$ cat src/rtl/rf_pkg.sv
// Shared register-file types and constants, used by the write-back unit
// and by register-file consumers.
package rf_pkg;

   localparam int DATA_W   = 16;
   localparam int ADDR_W   = 4;
   localparam int NUM_REGS = 8;
   localparam int WB_DEPTH = 4;

   typedef struct packed {
      logic [ADDR_W-1:0] addr;
      logic [DATA_W-1:0] data;
   } wb_entry_t;

   function automatic logic addr_legal(input logic [ADDR_W-1:0] addr);
      return int'(addr) < NUM_REGS;
   endfunction

endpackage

$ cat src/rtl/wb_queue.sv
// Write-back queue: 2-push / 1-pop circular buffer of wb_entry_t.
// When empty, an incoming push is presented on the pop side in the same cycle.
module wb_queue
   import rf_pkg::*;
#(
   parameter int DEPTH = WB_DEPTH
) (
   input  logic                            CLK,
   input  logic                            RST_N,
   input  logic                            i_push_a,
   input  wb_entry_t                       i_entry_a,
   input  logic                            i_push_b,
   input  wb_entry_t                       i_entry_b,
   output logic                            o_out_valid,
   output wb_entry_t                       o_out_entry,
   output logic [$clog2(DEPTH):0]          o_count,
   output logic [$clog2(DEPTH)-1:0]        o_head,
   output wb_entry_t [DEPTH-1:0]           o_mem
);

   localparam int PTR_W = $clog2(DEPTH);
   localparam int CNT_W = PTR_W + 1;

   wb_entry_t [DEPTH-1:0] r_mem;
   logic [PTR_W-1:0]      r_head;
   logic [PTR_W-1:0]      r_tail;
   logic [CNT_W-1:0]      r_count;
   logic [CNT_W-1:0]      w_npush;
   wb_entry_t             w_first;

   assign w_npush = CNT_W'(i_push_a) + CNT_W'(i_push_b);
   assign w_first = i_push_a ? i_entry_a : i_entry_b;

   // Every push is stored at the tail even when it is consumed directly;
   // head advances with it, so tail - head always equals count.
   assign o_out_valid = (r_count != '0) || i_push_a || i_push_b;
   assign o_out_entry = (r_count != '0) ? r_mem[r_head] : w_first;

   always_ff @(posedge CLK or negedge RST_N) begin
      if (!RST_N) begin
         r_mem   <= '0;
         r_head  <= '0;
         r_tail  <= '0;
         r_count <= '0;
      end else begin
         if (i_push_a && i_push_b) begin
            r_mem[r_tail]              <= i_entry_a;
            r_mem[r_tail + PTR_W'(1)]  <= i_entry_b;
         end else if (i_push_a || i_push_b) begin
            r_mem[r_tail] <= w_first;
         end
         r_tail  <= r_tail + w_npush[PTR_W-1:0];
         r_head  <= r_head + PTR_W'(o_out_valid);
         r_count <= r_count + w_npush - CNT_W'(o_out_valid);
      end
   end

   assign o_count = r_count;
   assign o_head  = r_head;
   assign o_mem   = r_mem;

endmodule

$ cat src/rtl/rf_writeback_unit.sv
// Register-file write-back master: merges load and ALU results in order and
// drains one write per cycle to WE3/A3/WD3. Decode bypass exists only when RF_WB_BYPASS_EN is defined.
module rf_writeback_unit
   import rf_pkg::*;
#(
   parameter int DEPTH = WB_DEPTH
) (
   input  logic              CLK,
   input  logic              RST_N,
   input  logic              alu_valid,
   input  logic [ADDR_W-1:0] alu_addr,
   input  logic [DATA_W-1:0] alu_data,
   input  logic              ld_valid,
   output logic              ld_ready,
   input  logic [ADDR_W-1:0] ld_addr,
   input  logic [DATA_W-1:0] ld_data,
   output logic              stall,
   output logic              WE3,
   output logic [ADDR_W-1:0] A3,
   output logic [DATA_W-1:0] WD3,
   output logic              err_addr,
   input  logic [ADDR_W-1:0] byp_a1,
   input  logic [ADDR_W-1:0] byp_a2,
   output logic              byp_hit1,
   output logic              byp_hit2,
   output logic [DATA_W-1:0] byp_d1,
   output logic [DATA_W-1:0] byp_d2
);

   localparam int PTR_W = $clog2(DEPTH);
   localparam int CNT_W = PTR_W + 1;

   logic                  w_ld_fire;
   logic                  w_alu_acc;
   logic                  w_push_a;
   logic                  w_push_b;
   logic                  w_out_valid;
   wb_entry_t             w_out_entry;
   logic [CNT_W-1:0]      w_count;
   logic [PTR_W-1:0]      w_head;
   wb_entry_t [DEPTH-1:0] w_mem;
   logic [CNT_W-1:0]      w_free;

   logic                  r_we3;
   logic [ADDR_W-1:0]     r_a3;
   logic [DATA_W-1:0]     r_wd3;
   logic                  r_err;

   // Free space counts the slot released by this cycle's pop.
   assign w_free   = CNT_W'(DEPTH) - w_count + CNT_W'(w_count != '0);
   assign stall    = w_free < CNT_W'(2);
   assign ld_ready = (w_free >= CNT_W'(1)) && !stall;

   assign w_ld_fire = ld_valid && ld_ready;
   assign w_alu_acc = alu_valid && !stall;
   assign w_push_a  = w_ld_fire && addr_legal(ld_addr);
   assign w_push_b  = w_alu_acc && addr_legal(alu_addr);

   wb_queue #(.DEPTH(DEPTH)) u_queue (
      .CLK         (CLK),
      .RST_N       (RST_N),
      .i_push_a    (w_push_a),
      .i_entry_a   ('{addr: ld_addr, data: ld_data}),
      .i_push_b    (w_push_b),
      .i_entry_b   ('{addr: alu_addr, data: alu_data}),
      .o_out_valid (w_out_valid),
      .o_out_entry (w_out_entry),
      .o_count     (w_count),
      .o_head      (w_head),
      .o_mem       (w_mem)
   );

   always_ff @(posedge CLK or negedge RST_N) begin
      if (!RST_N) begin
         r_we3 <= 1'b0;
         r_a3  <= '0;
         r_wd3 <= '0;
         r_err <= 1'b0;
      end else begin
         r_we3 <= w_out_valid;
         if (w_out_valid) begin
            r_a3  <= w_out_entry.addr;
            r_wd3 <= w_out_entry.data;
         end
         r_err <= (w_ld_fire && !addr_legal(ld_addr)) ||
                  (w_alu_acc && !addr_legal(alu_addr));
      end
   end

   assign WE3      = r_we3;
   assign A3       = r_a3;
   assign WD3      = r_wd3;
   assign err_addr = r_err;

`ifdef RF_WB_BYPASS_EN
   // Scan from oldest to youngest so the tail-most match wins; in-flight is oldest.
   function automatic logic [DATA_W:0] f_lookup(
      input logic [ADDR_W-1:0]     a,
      input logic                  fl_we,
      input logic [ADDR_W-1:0]     fl_addr,
      input logic [DATA_W-1:0]     fl_data,
      input wb_entry_t [DEPTH-1:0] mem,
      input logic [PTR_W-1:0]      head,
      input logic [CNT_W-1:0]      count
   );
      logic [DATA_W:0]  res;
      logic [PTR_W-1:0] idx;
      res = '0;
      if (fl_we && fl_addr == a) res = {1'b1, fl_data};
      for (int i = 0; i < DEPTH; i++) begin
         idx = head + PTR_W'(i);
         if (CNT_W'(i) < count && mem[idx].addr == a) res = {1'b1, mem[idx].data};
      end
      return res;
   endfunction

   assign {byp_hit1, byp_d1} = f_lookup(byp_a1, r_we3, r_a3, r_wd3, w_mem, w_head, w_count);
   assign {byp_hit2, byp_d2} = f_lookup(byp_a2, r_we3, r_a3, r_wd3, w_mem, w_head, w_count);
`else
   logic w_unused_byp;
   assign w_unused_byp = ^{byp_a1, byp_a2, w_head, w_mem};
   assign byp_hit1 = 1'b0;
   assign byp_hit2 = 1'b0;
   assign byp_d1   = '0;
   assign byp_d2   = '0;
`endif

   a_alu_no_stall : assert property (@(posedge CLK) disable iff (!RST_N) !(alu_valid && stall));

endmodule
$ cat config.mk
export PLATFORM = ihp-sg13g2
export DESIGN_NAME = rf_writeback_unit
export DESIGN_NICKNAME = d
export VERILOG_FILES = /design/src/rtl/rf_pkg.sv /design/src/rtl/wb_queue.sv /design/src/rtl/rf_writeback_unit.sv
export SDC_FILE = /design/constraint.sdc
export NUM_CORES = 1
export LEC_CHECK = 0
export ABC_AREA = 1
export BUFFER_PORTS_ARGS = -buffer_cell sg13g2_buf_1
export CAP_MARGIN = 20
export CORE_MARGIN = 18
export CORE_UTILIZATION = 45
export CTS_CLUSTER_DIAMETER = 120
export CTS_CLUSTER_SIZE = 6
export DETAILED_ROUTE_END_ITERATION = 16
export MAX_ROUTING_LAYER = Metal4
export PLACE_DENSITY = 0.75
export SLEW_MARGIN = 10
export SYNTH_ARGS = -nofsm -noshare
export SYNTH_HDL_FRONTEND = slang
export SYNTH_SLANG_ARGS = --single-unit
$ cat constraint.sdc
create_clock -name CLK -period 2.5 [get_ports CLK]
set_input_delay 0.125 -clock CLK [delete_from_list [all_inputs] [get_ports CLK]]
set_output_delay 0.125 -clock CLK [all_outputs]
set_load 0.1 [all_outputs]
==> run summary, run 1 <==
outcome = finished with violations
failing checks = max-fanout violations
yosys warns = 1
per-cell routed wire length = 24.7 um
top post-synthesis cells by area = dfrbpq_1 41%, nor2_1 11%, a21oi_1 8.1%
share of layout cells above drive strength 1 = 2.81%
CTS Sinks = 109
Synth Instances = 1047
CTS tree = built
syn avg cell area = 12.6 um2
leading area contributor after synthesis = dfrbpq_1
Via density = 6.12
H-tree Lvls = 4
Sequential Area = 5340 um2
area of the multi-input gates = 6030 um2
critical path arrival = 2.07 ns
max cap viols = 0
RSZ-0062 raised after global routing = false
row cnt = 45
first-pass GRT wire length = 43000 um
Setup Viol. Count Final = 0
Worst path max stage delay = 0.34 ns
CP startpoint kind = flip-flop
Die W = 207 um
critical path launch point = u_queue.o_count[1]
area grow syn2layout = 7.93%
routed vias = 6959
CP Cell Sequence = inv_4 -> nand2_2 -> nand3_1 -> nor2_2 -> nor2_1 -> nor3_2 -> buf_2 -> buf_1 -> nor2_1 -> a21oi_1
max-fanout violation count = 1
Die ar. = 42900 um2
DRT Wirelength = 28000 um
initial core utilization = 45.4%
largest net degree at the start of global routing = 17
top cell type's share of synthesized area = 40.6%
gr ovfl total = 0
Worst-Skew Late Latency = 0.30 ns
TNS Setup = 0 ns
Slew Viols, Final = 0
initial drt markers = 318
R2R Path Start = u_queue.o_count[1]
Final Hold Viols = 0
hold path start = ld_valid
DRT Pass-1 Iters = 4
Worst-Margin Slew = 0.437 ns
Main synth FF type = dfrbpq_1
top-count cell post-synth = nor2_1
VDD IR max = 23.2 mV
Worst R2R Path Depth = 10
Die Ht = 207 um
CP max stage cell = nand3_1
TritonCTS Buffers = 17
most used cell, CP = nor2_1
IO Pins = 110
fillcell total = 1735
Reg clk slew, reported paths = 0.03 ns
Min Hold Slack = 0.0256 ns
top cells by count, synth = 201 x nor2_1, 117 x a21oi_1, 117 x o21ai_1, 112 x nand2_1, 109 x dfrbpq_1
Reg2Reg Setup Slack = 0.60 ns
sequential area share after synthesis = 40.6%
Slew HR = 82.6%
Port Buffers = 67
static leakage = 986 nW
Non-Filler Instances = 1137
Hold Crit Depth = 3
worst-path maximum fanout = 8
final clock skew = 0.00315 ns
Mapped Area = 13200 um2
number of distinct library cells after synthesis = 25
core area = 29000 um2
HP Class = input pin to flip-flop
antenna cells = 0
TAP cells = 0
DP Wirelength = 22900 um
CTS Hold Bufs = 0
RD Place Congestion = 0.631
crit path capture type = flip-flop
vias in the first global route = 7070
fmax = 0.525 GHz
nets = 1188
Crit Path Category = flip-flop to flip-flop
DRC Markers = 0
Critical Path RT = 2.67 ns
initial antenna violation count = 0
shortest period the worst path allows = 1.90 ns
period utilisation layout = 76.2%
clock root buffer = buf_8
GR Util All Layers = 12.0%
placed cells = 1117
Pwr Density = 591 nW/um2
Post CTS Setup Buffer Count = 0
cts repair resizes = 0
post-route ant nets = 0
flop and latch count out of synthesis = 109
maximum clock path buffer count = 2
total chip power = 8.40 mW
==> cells in the final DEF, fill, tap and decap left out, types with 34 or more instances in the layout <==
cell / n
buf_1: 186
o21ai_1: 117
dfrbpq_1: 109
nand2_1: 112
a22oi_1: 77
tielo: 34
inv_1: 78
nand3_1: 45
a21oi_1: 117
nor2_1: 201
==> sequential cells by signal (all words and copies together) (netlist names) <==
name	flops
u_queue.o_count	3
err_addr	1
u_queue.r_tail	2
A3	4
u_queue.o_head	2
WD3	16
WE3	1
u_queue.o_mem	80
==> critical path: cells and delay by family (launching register included) <==
kind	cells	cell delay (ns)
buf+inv	3	0.41
flops	1	0.25
compound gates	1	0.08
simple gates	6	1.03
==> power breakdown <==
part,internal (mW),switching (mW)
sequential,3.37,0.267
combinational,0.917,2.40
clock,0.961,0.480
total,5.24,3.15
==> kinds of logic (layout without fill, tap and decap cells) <==
kind of cell	after synthesis	count (layout)	share of synthesized area, %
AO/OA/AOI/OAI	312	312	22.6
buffers and inverters	231	288	13.5
flip-flops	109	109	40.6
AND/OR/NAND/NOR	389	389	22.7
XOR/XNOR	5	5	0.552
other	1	34	0.0552
==> final cells by class <==
type,instances,share of cell area [%]
clock inverter,3,0.115
clock buffer,17,5.28
sequential,109,37.6
inverter,78,3.05
timing repair buffer,190,9.76
tie,34,1.74
multi-input combinational,706,42.5
==> metal layers <==
| metal | global-route usage [%] | wire, um | part of all wire [%] | vias to the layer above |
|---|---|---|---|---|
| Metal1 | - | - | - | 3625 |
| Metal2 | 18.6 | 12700 | 45 | 3166 |
| Metal3 | 16.0 | 14400 | 51 | 168 |
| Metal4 | 0.208 | 991 | 3.5 | 0 |
| Metal5 | - | 0 | 0 | - |
==> per-stage QoR <==
stage | cell area, um2 | setup slack, ns | util (%)
floorplan | 13400 | 0.745 | -
global placement | 13400 | 0.682 | 46.4
detailed placement | 13400 | 0.590 | 46.4
CTS | 14200 | 0.581 | 49.0
global route | 14200 | 0.398 | 49.0
finish | 14200 | 0.596 | 49.0
==> final timing paths <==
check | end
max in group asynchronous | u_queue.o_mem[21]
worst max register to register | u_queue.o_mem[8]
worst min-delay path | err_addr
worst max-delay path | u_queue.o_mem[8]
worst min register to register | u_queue.o_mem[39]
min in group asynchronous | WD3[6]
Power figures use the tool's default switching activity.
==> inputs of run 2 (changes only) <==
PLACE_DENSITY = 0.78   (was 0.75)
clock period = 1.6 ns   (was 2.5 ns; I/O delays follow)
==> run 2 against run 1 <==
  * The flow still finishes with violations (max-fanout violations)
  * Final cell count up 3.9%
  * Critical path depth shrank 1
  * Worst setup slack got worse by 0.47 ns
  * Via count increased by 1.5%
  * Register-to-register slack got worse by 0.47 ns
  * Combinational power grew 65%
  * Non-clock buffer count increased by 44
  * Wire length is 1.3% higher
  * Sequential cell count is the same
  * Fmax is 29% higher
  * Sequential power is 56% higher
  * Die area unchanged
  * Largest cell class unchanged
  * Largest power group unchanged
==> run summary, run 2 (synthesis gave the netlist of run 1 again) <==
RD Place Congestion = 0.647 (+2.5%)
GR Util All Layers = 12.3% (+0.36 points)
IO Pins = 110 (unchanged)
crit path capture type = flip-flop
Die W = 207 um (unchanged)
CP startpoint kind = flip-flop
Slew Viols, Final = 0 (unchanged)
vias in the first global route = 7191 (+1.7%)
DRT Pass-1 Iters = 5 (+1)
gr ovfl total = 0 (unchanged)
fmax = 0.679 GHz (+29%)
CP max stage cell = dfrbpq_1
antenna cells = 0 (unchanged)
critical path arrival = 1.63 ns (-0.44 ns)
shortest period the worst path allows = 1.47 ns (-0.431 ns)
P_int = 8.42 mW (+60%)
DRC Markers = 0 (unchanged)
TAP cells = 0 (unchanged)
Port Buffers = 67 (unchanged)
VDD IR max = 20.9 mV (-9.9%)
DRT Wirelength = 28400 um (+1.3%)
HP Class = input pin to asynchronous set/reset pin
largest net degree at the start of global routing = 17 (unchanged)
Crit path buffers/inverters = 4 (+1)
worst-path maximum fanout = 8 (unchanged)
period utilisation layout = 92.0% (+16 points)
Setup Viol. Count Final = 0 (unchanged)
routed vias = 7064 (+1.5%)
critical path launch point = u_queue.r_tail[1]
CTS tree = built
Final Hold Viols = 0 (unchanged)
fillcell total = 1706 (-1.7%)
maximum clock path buffer count = 2 (unchanged)
Slew HR = 82.4% (-0.12 points)
final clock skew = 0.00596 ns (+0.00281 ns)
Crit Path Category = flip-flop to flip-flop
per-cell routed wire length = 24.1 um (-2.4%)
max reg flops = 80 (unchanged)
TritonCTS Buffers = 17 (unchanged)
Critical Path RT = 1.76 ns (-0.91 ns)
outcome = finished with violations
failing checks = max-fanout violations
area of the multi-input gates = 6040 um2 (+0.12%)
Pwr Density = 908 nW/um2 (+54%)
Net Sw Power = 4.98 mW (+58%)
initial core utilization = 45.4% (unchanged)
initial antenna violation count = 0 (unchanged)
CTS Sinks = 109 (unchanged)
Worst-Margin Slew = 0.440 ns (+0.00293 ns)
RSZ-0062 raised after global routing = false
Crit path max-delay family = buffers and inverters
Die Ht = 207 um (unchanged)
Sw Share = 37.2% (-0.37 points)
first-pass GRT wire length = 44400 um (+3.3%)
Worst path max stage delay = 0.26 ns (-0.08 ns)
CP Cell Sequence = inv_2 -> nor2_1 -> buf_4 -> buf_2 -> buf_1 -> a22oi_1 -> nor2_1 -> a21oi_1 -> o21ai_1
Seq pwr share = 42.3% (-1.0 points)
nets = 1232 (+3.7%)
Die ar. = 42900 um2 (unchanged)
max cap viols = 0 (unchanged)
row cnt = 45 (unchanged)
post-route ant nets = 0 (unchanged)
most used cell, CP = nor2_1
Reg clk slew, reported paths = 0.03 ns (about the same)
H-tree Lvls = 4 (unchanged)
DP Wirelength = 23300 um (+1.9%)
max-fanout violation count = 1 (unchanged)
Sequential Area = 5340 um2 (about the same)
clock root buffer = buf_8
static leakage = 963 nW (-2.3%)
Comb pwr share = 40.9% (+1.3 points)
Min Hold Slack = 0.118 ns (+0.0928 ns)
core area = 29000 um2 (unchanged)
area grow syn2layout = 12.1%
initial drt markers = 389 (+22%)
share of layout cells above drive strength 1 = 5.67% (+2.9 points)
Clk pwr share = 16.8% (-0.4 points)
R2R Path Start = u_queue.r_tail[1]
total chip power = 13.4 mW (+60%)
Worst-Skew Late Latency = 0.30 ns (about the same)
most frequent cells in the layout = 200 x nor2_1, 195 x buf_1, 117 x a21oi_1, 117 x o21ai_1, 111 x nand2_1
leading cell type in the layout, fill and taps excluded = nor2_1
Via density = 5.98 (-2.3%)
==> run 2: cell type report <==
cell class,instances,area share [%]
clock buffers,17,5.08
clock inverters,3,0.111
inverters,78,2.94
multi-input cells,706,40.9
flip-flops and latches,109,36.2
tie cells,34,1.67
repair buffers,234,13.0
==> run 2: timing repair <==
action | in CTS | in global routing
pin swaps | 2 | 2
hold buffers | 3 | 0
resized for setup | 0 | 8
endpoints found under the setup margin | 8 | 65
cloned | 0 | 0
hold endpoints to repair | 1 | 0
setup buffers | 1 | 0
==> run 2: final timing paths <==
kind / slack [ns] / endpoint / cells past startpoint
worst max-delay path: 0.13 / u_queue.o_mem[74] / 9
worst min-delay path: 0.12 / u_queue.o_mem[67] / 1
worst max register to register: 0.13 / u_queue.o_mem[74] / 9
worst min register to register: 0.27 / u_queue.o_mem[39] / 2
max in group asynchronous: 0.97 / u_queue.o_head[1] / 3
min in group CLK: 0.18 / u_queue.o_mem[60] / 5
==> run 2: stage by stage <==
| step | util [%] | cell area, um2 | instances | worst slack (ns) | TNS (ns) |
|---|---|---|---|---|---|
| final | 50.9 | 14800 | 1181 | 0.127 | 0 |
| after global routing | 50.9 | 14800 | 1181 | 0.00213 | 0 |
| after global placement | 47.9 | 13900 | 1153 | 0.0993 | 0 |
| after floorplan | - | 13400 | 1080 | 0.185 | 0 |
| after detailed placement | 48.0 | 13900 | 1157 | -0.0195 | -0.0390 |
| after CTS | 50.8 | 14700 | 1181 | 0.0280 | 0 |
==> run 2: power groups by stage <==
stage / Sequential, mW / Clock [mW] / Combinational [mW]
3_3_place_gp: 5.67 / 0 / 5.20
5_1_grt: 5.75 / 2.36 / 6.02
2_1_floorplan: 6.38 / 0 / 3.37
6_report: 5.67 / 2.25 / 5.48
4_1_cts: 5.67 / 2.27 / 5.40
3_5_place_dp: 5.69 / 0 / 5.36
==> run 2: per-layer routing <==
layer | vias up | wire length [um] | share of wire, % | global-route usage [%]
Metal5 | - | 0 | 0 | -
Metal4 | 0 | 917 | 3.2 | 0.104
Metal3 | 176 | 14100 | 50 | 15.7
Metal2 | 3170 | 13400 | 47 | 20.2
Metal1 | 3718 | - | - | -
==> run 2: worst register-to-register path: cells and delay by family (launching register included) <==
kind                   cells  stage delay [ns]
DFF                        1             0.26
and+or+nand+nor            2             0.30
AOI/OAI and AO/OA          3             0.27
buffers and inverters      4             0.52
==> inputs of run 3 (changes only) <==
GPL_TIMING_DRIVEN = 0   (was unset)
==> run 3 against run 2 <==
  * The flow still finishes with violations (max-fanout violations)
  * First-iteration DRC count increased by 71%
  * Register-to-register slack got worse by 0.08 ns
  * Global-route usage increased by 2.3 points
  * Critical path type unchanged
  * Largest power group is now combinational cells
==> run summary, run 3 (synthesis gave the netlist of run 1 again) <==
worst-path maximum fanout = 8 (unchanged)
Placement Cell Area = 14300 um2 (+2.9%)
crit path capture type = flip-flop
nets = 1301 (+5.6%)
TAP cells = 0 (unchanged)
Reg clk slew, reported paths = 0.03 ns (about the same)
Pwr Density = 908 nW/um2 (about the same)
Sequential Area = 5340 um2 (unchanged)
DRT Pass-1 Iters = 5 (unchanged)
leading cell type in the layout, fill and taps excluded = buf_1
fillcell total = 1708 (+0.12%)
VDD IR max = 18.2 mV (-13%)
CTS Sinks = 109 (unchanged)
Worst R2R Path Depth = 13 (+4)
DP Wirelength = 28400 um (+22%)
Worst-Skew Late Latency = 0.30 ns (about the same)
first-pass GRT wire length = 51300 um (+15%)
Non-Filler Instances = 1250 (+5.8%)
worst setup margin = 0.0512 ns (-0.0761 ns)
Hold Path Sink = u_queue.o_mem[63]
H-tree Lvls = 4 (unchanged)
Crit Path Category = flip-flop to flip-flop
TritonCTS Buffers = 17 (unchanged)
Die W = 207 um (unchanged)
Critical Path RT = 1.77 ns (about the same)
post-route cell area = 15500 um2 (+5.0%)
Hold Crit Depth = 5
Die Ht = 207 um (unchanged)
vias in the first global route = 7732 (+7.5%)
clock root buffer = buf_8
initial core utilization = 45.4% (unchanged)
antenna cells = 0 (unchanged)
RD Place Congestion = 0.629 (-2.7%)
max-fanout violation count = 1 (unchanged)
Min Hold Slack = 0.162 ns (+0.0441 ns)
GR Util All Layers = 14.7% (+2.3 points)
Slew Viols, Final = 0 (unchanged)
share of layout cells above drive strength 1 = 9.84% (+4.2 points)
Util after Layout = 53.4% (+2.5 points)
critical path arrival = 1.72 ns (+0.09 ns)
Port Buffers = 29 (-57%)
Via density = 6.44 (+7.7%)
outcome = finished with violations
RSZ-0062 raised after global routing = true
FF-to-FF End = u_queue.o_mem[54]
TNS Setup = 0 ns (unchanged)
CP startpoint kind = flip-flop
row cnt = 45 (unchanged)
Final Hold Viols = 0 (unchanged)
period utilisation layout = 96.8% (+4.8 points)
area grow syn2layout = 17.7%
post-route ant nets = 0 (unchanged)
DP Worst Slack = -0.254 ns (-0.235 ns)
fmax = 0.646 GHz (-4.9%)
Die ar. = 42900 um2 (unchanged)
R2R Path Start = u_queue.o_count[1]
most frequent cells in the layout = 213 x buf_1, 196 x nor2_1, 117 x o21ai_1
hold path start = ld_data[3]
CTS tree = built
final clock skew = 0.00571 ns (-0.000251 ns)
per-cell routed wire length = 27.6 um (+15%)
max reg flops = 80 (unchanged)
DRC Markers = 0 (unchanged)
routed vias = 8051 (+14%)
Worst-Margin Slew = 0.433 ns (-0.00718 ns)
shortest period the worst path allows = 1.55 ns (+0.0761 ns)
largest net degree at the start of global routing = 17 (unchanged)
maximum clock path buffer count = 2 (unchanged)
failing checks = max-fanout violations
Setup Viol. Count Final = 0 (unchanged)
max cap viols = 0 (unchanged)
gr ovfl total = 0 (unchanged)
total chip power = 14.1 mW (+5.0%)
DRT Wirelength = 34600 um (+22%)
static leakage = 919 nW (-4.6%)
initial drt markers = 666 (+71%)
IO Pins = 110 (unchanged)
area of the multi-input gates = 6060 um2 (+0.39%)
core area = 29000 um2 (unchanged)
Reg2Reg Setup Slack = 0.05 ns (-0.08 ns)
Slew HR = 82.7% (+0.29 points)
initial antenna violation count = 0 (unchanged)
placed cells = 1204 (+4.1%)
HP Class = input pin to flip-flop
## run 3: changes by cell type in the layout (fill, tap and decap cells not counted), sizes merged
| cell | change |
|---|---|
| buf | +69 |
## run 3: how the worst max path moves through the flow
stage	start	to	cells after the start
after floorplan	u_queue.o_count[2]	u_queue.o_mem[24]	11
after global placement	RST_N	u_queue.o_mem[56]	1
after global routing	u_queue.o_count[1]	WD3[3]	9
after detailed placement	u_queue.o_count[1]	u_queue.o_mem[15]	12
final	u_queue.o_count[1]	u_queue.o_mem[54]	13
after CTS	u_queue.r_tail[0]	u_queue.o_mem[54]	11
## run 3: per-layer routing
| layer | routed length, um | global-route usage (%) | up-vias |
|---|---|---|---|
| Metal5 | 0 | - | - |
| Metal4 | 4060 | 1.52 | 0 |
| Metal3 | 14700 | 16.1 | 522 |
| Metal2 | 15800 | 26.0 | 3670 |
| Metal1 | - | - | 3859 |
## run 3: critical path, stage by stage, from the launching register on
cell and delay, ns:
dfrbpq_1 0.19, buf_8 0.09, inv_4 0.02, nand2_2 0.05, nand3_1 0.08, buf_4 0.11, nor2_2 0.14, nor2_2 0.09
nor3_2 0.16, buf_8 0.12, buf_4 0.11, buf_8 0.08, buf_4 0.11, a21oi_1 0.07
## run 3: power breakdown
| group | switching [mW] | internal (mW) | total (mW) |
|---|---|---|---|
| Combinational | 4.26 | 1.92 | 6.18 |
| Sequential | 0.340 | 5.26 | 5.60 |
| Clock | 0.780 | 1.50 | 2.28 |
## run 3: area by class of cell
cell class	count	share of cell area, %
Buffer	153	8.80
Clock buffer	17	4.84
Clock inverter	3	0.105
Inverter	78	2.80
Multi-Input combinational cell	706	39.2
Sequential cell	109	34.5
Tie cell	34	1.59
Timing Repair Buffer	150	8.22
## run 3: repair_timing
item                                   4_1_cts  5_1_grt
hold buffers                                 3        0
setup buffers                               10       13
resized for setup                           22       36
pin swaps                                   11       16
endpoints found under the hold margin        1        0
setup endpoints to repair                   66       80
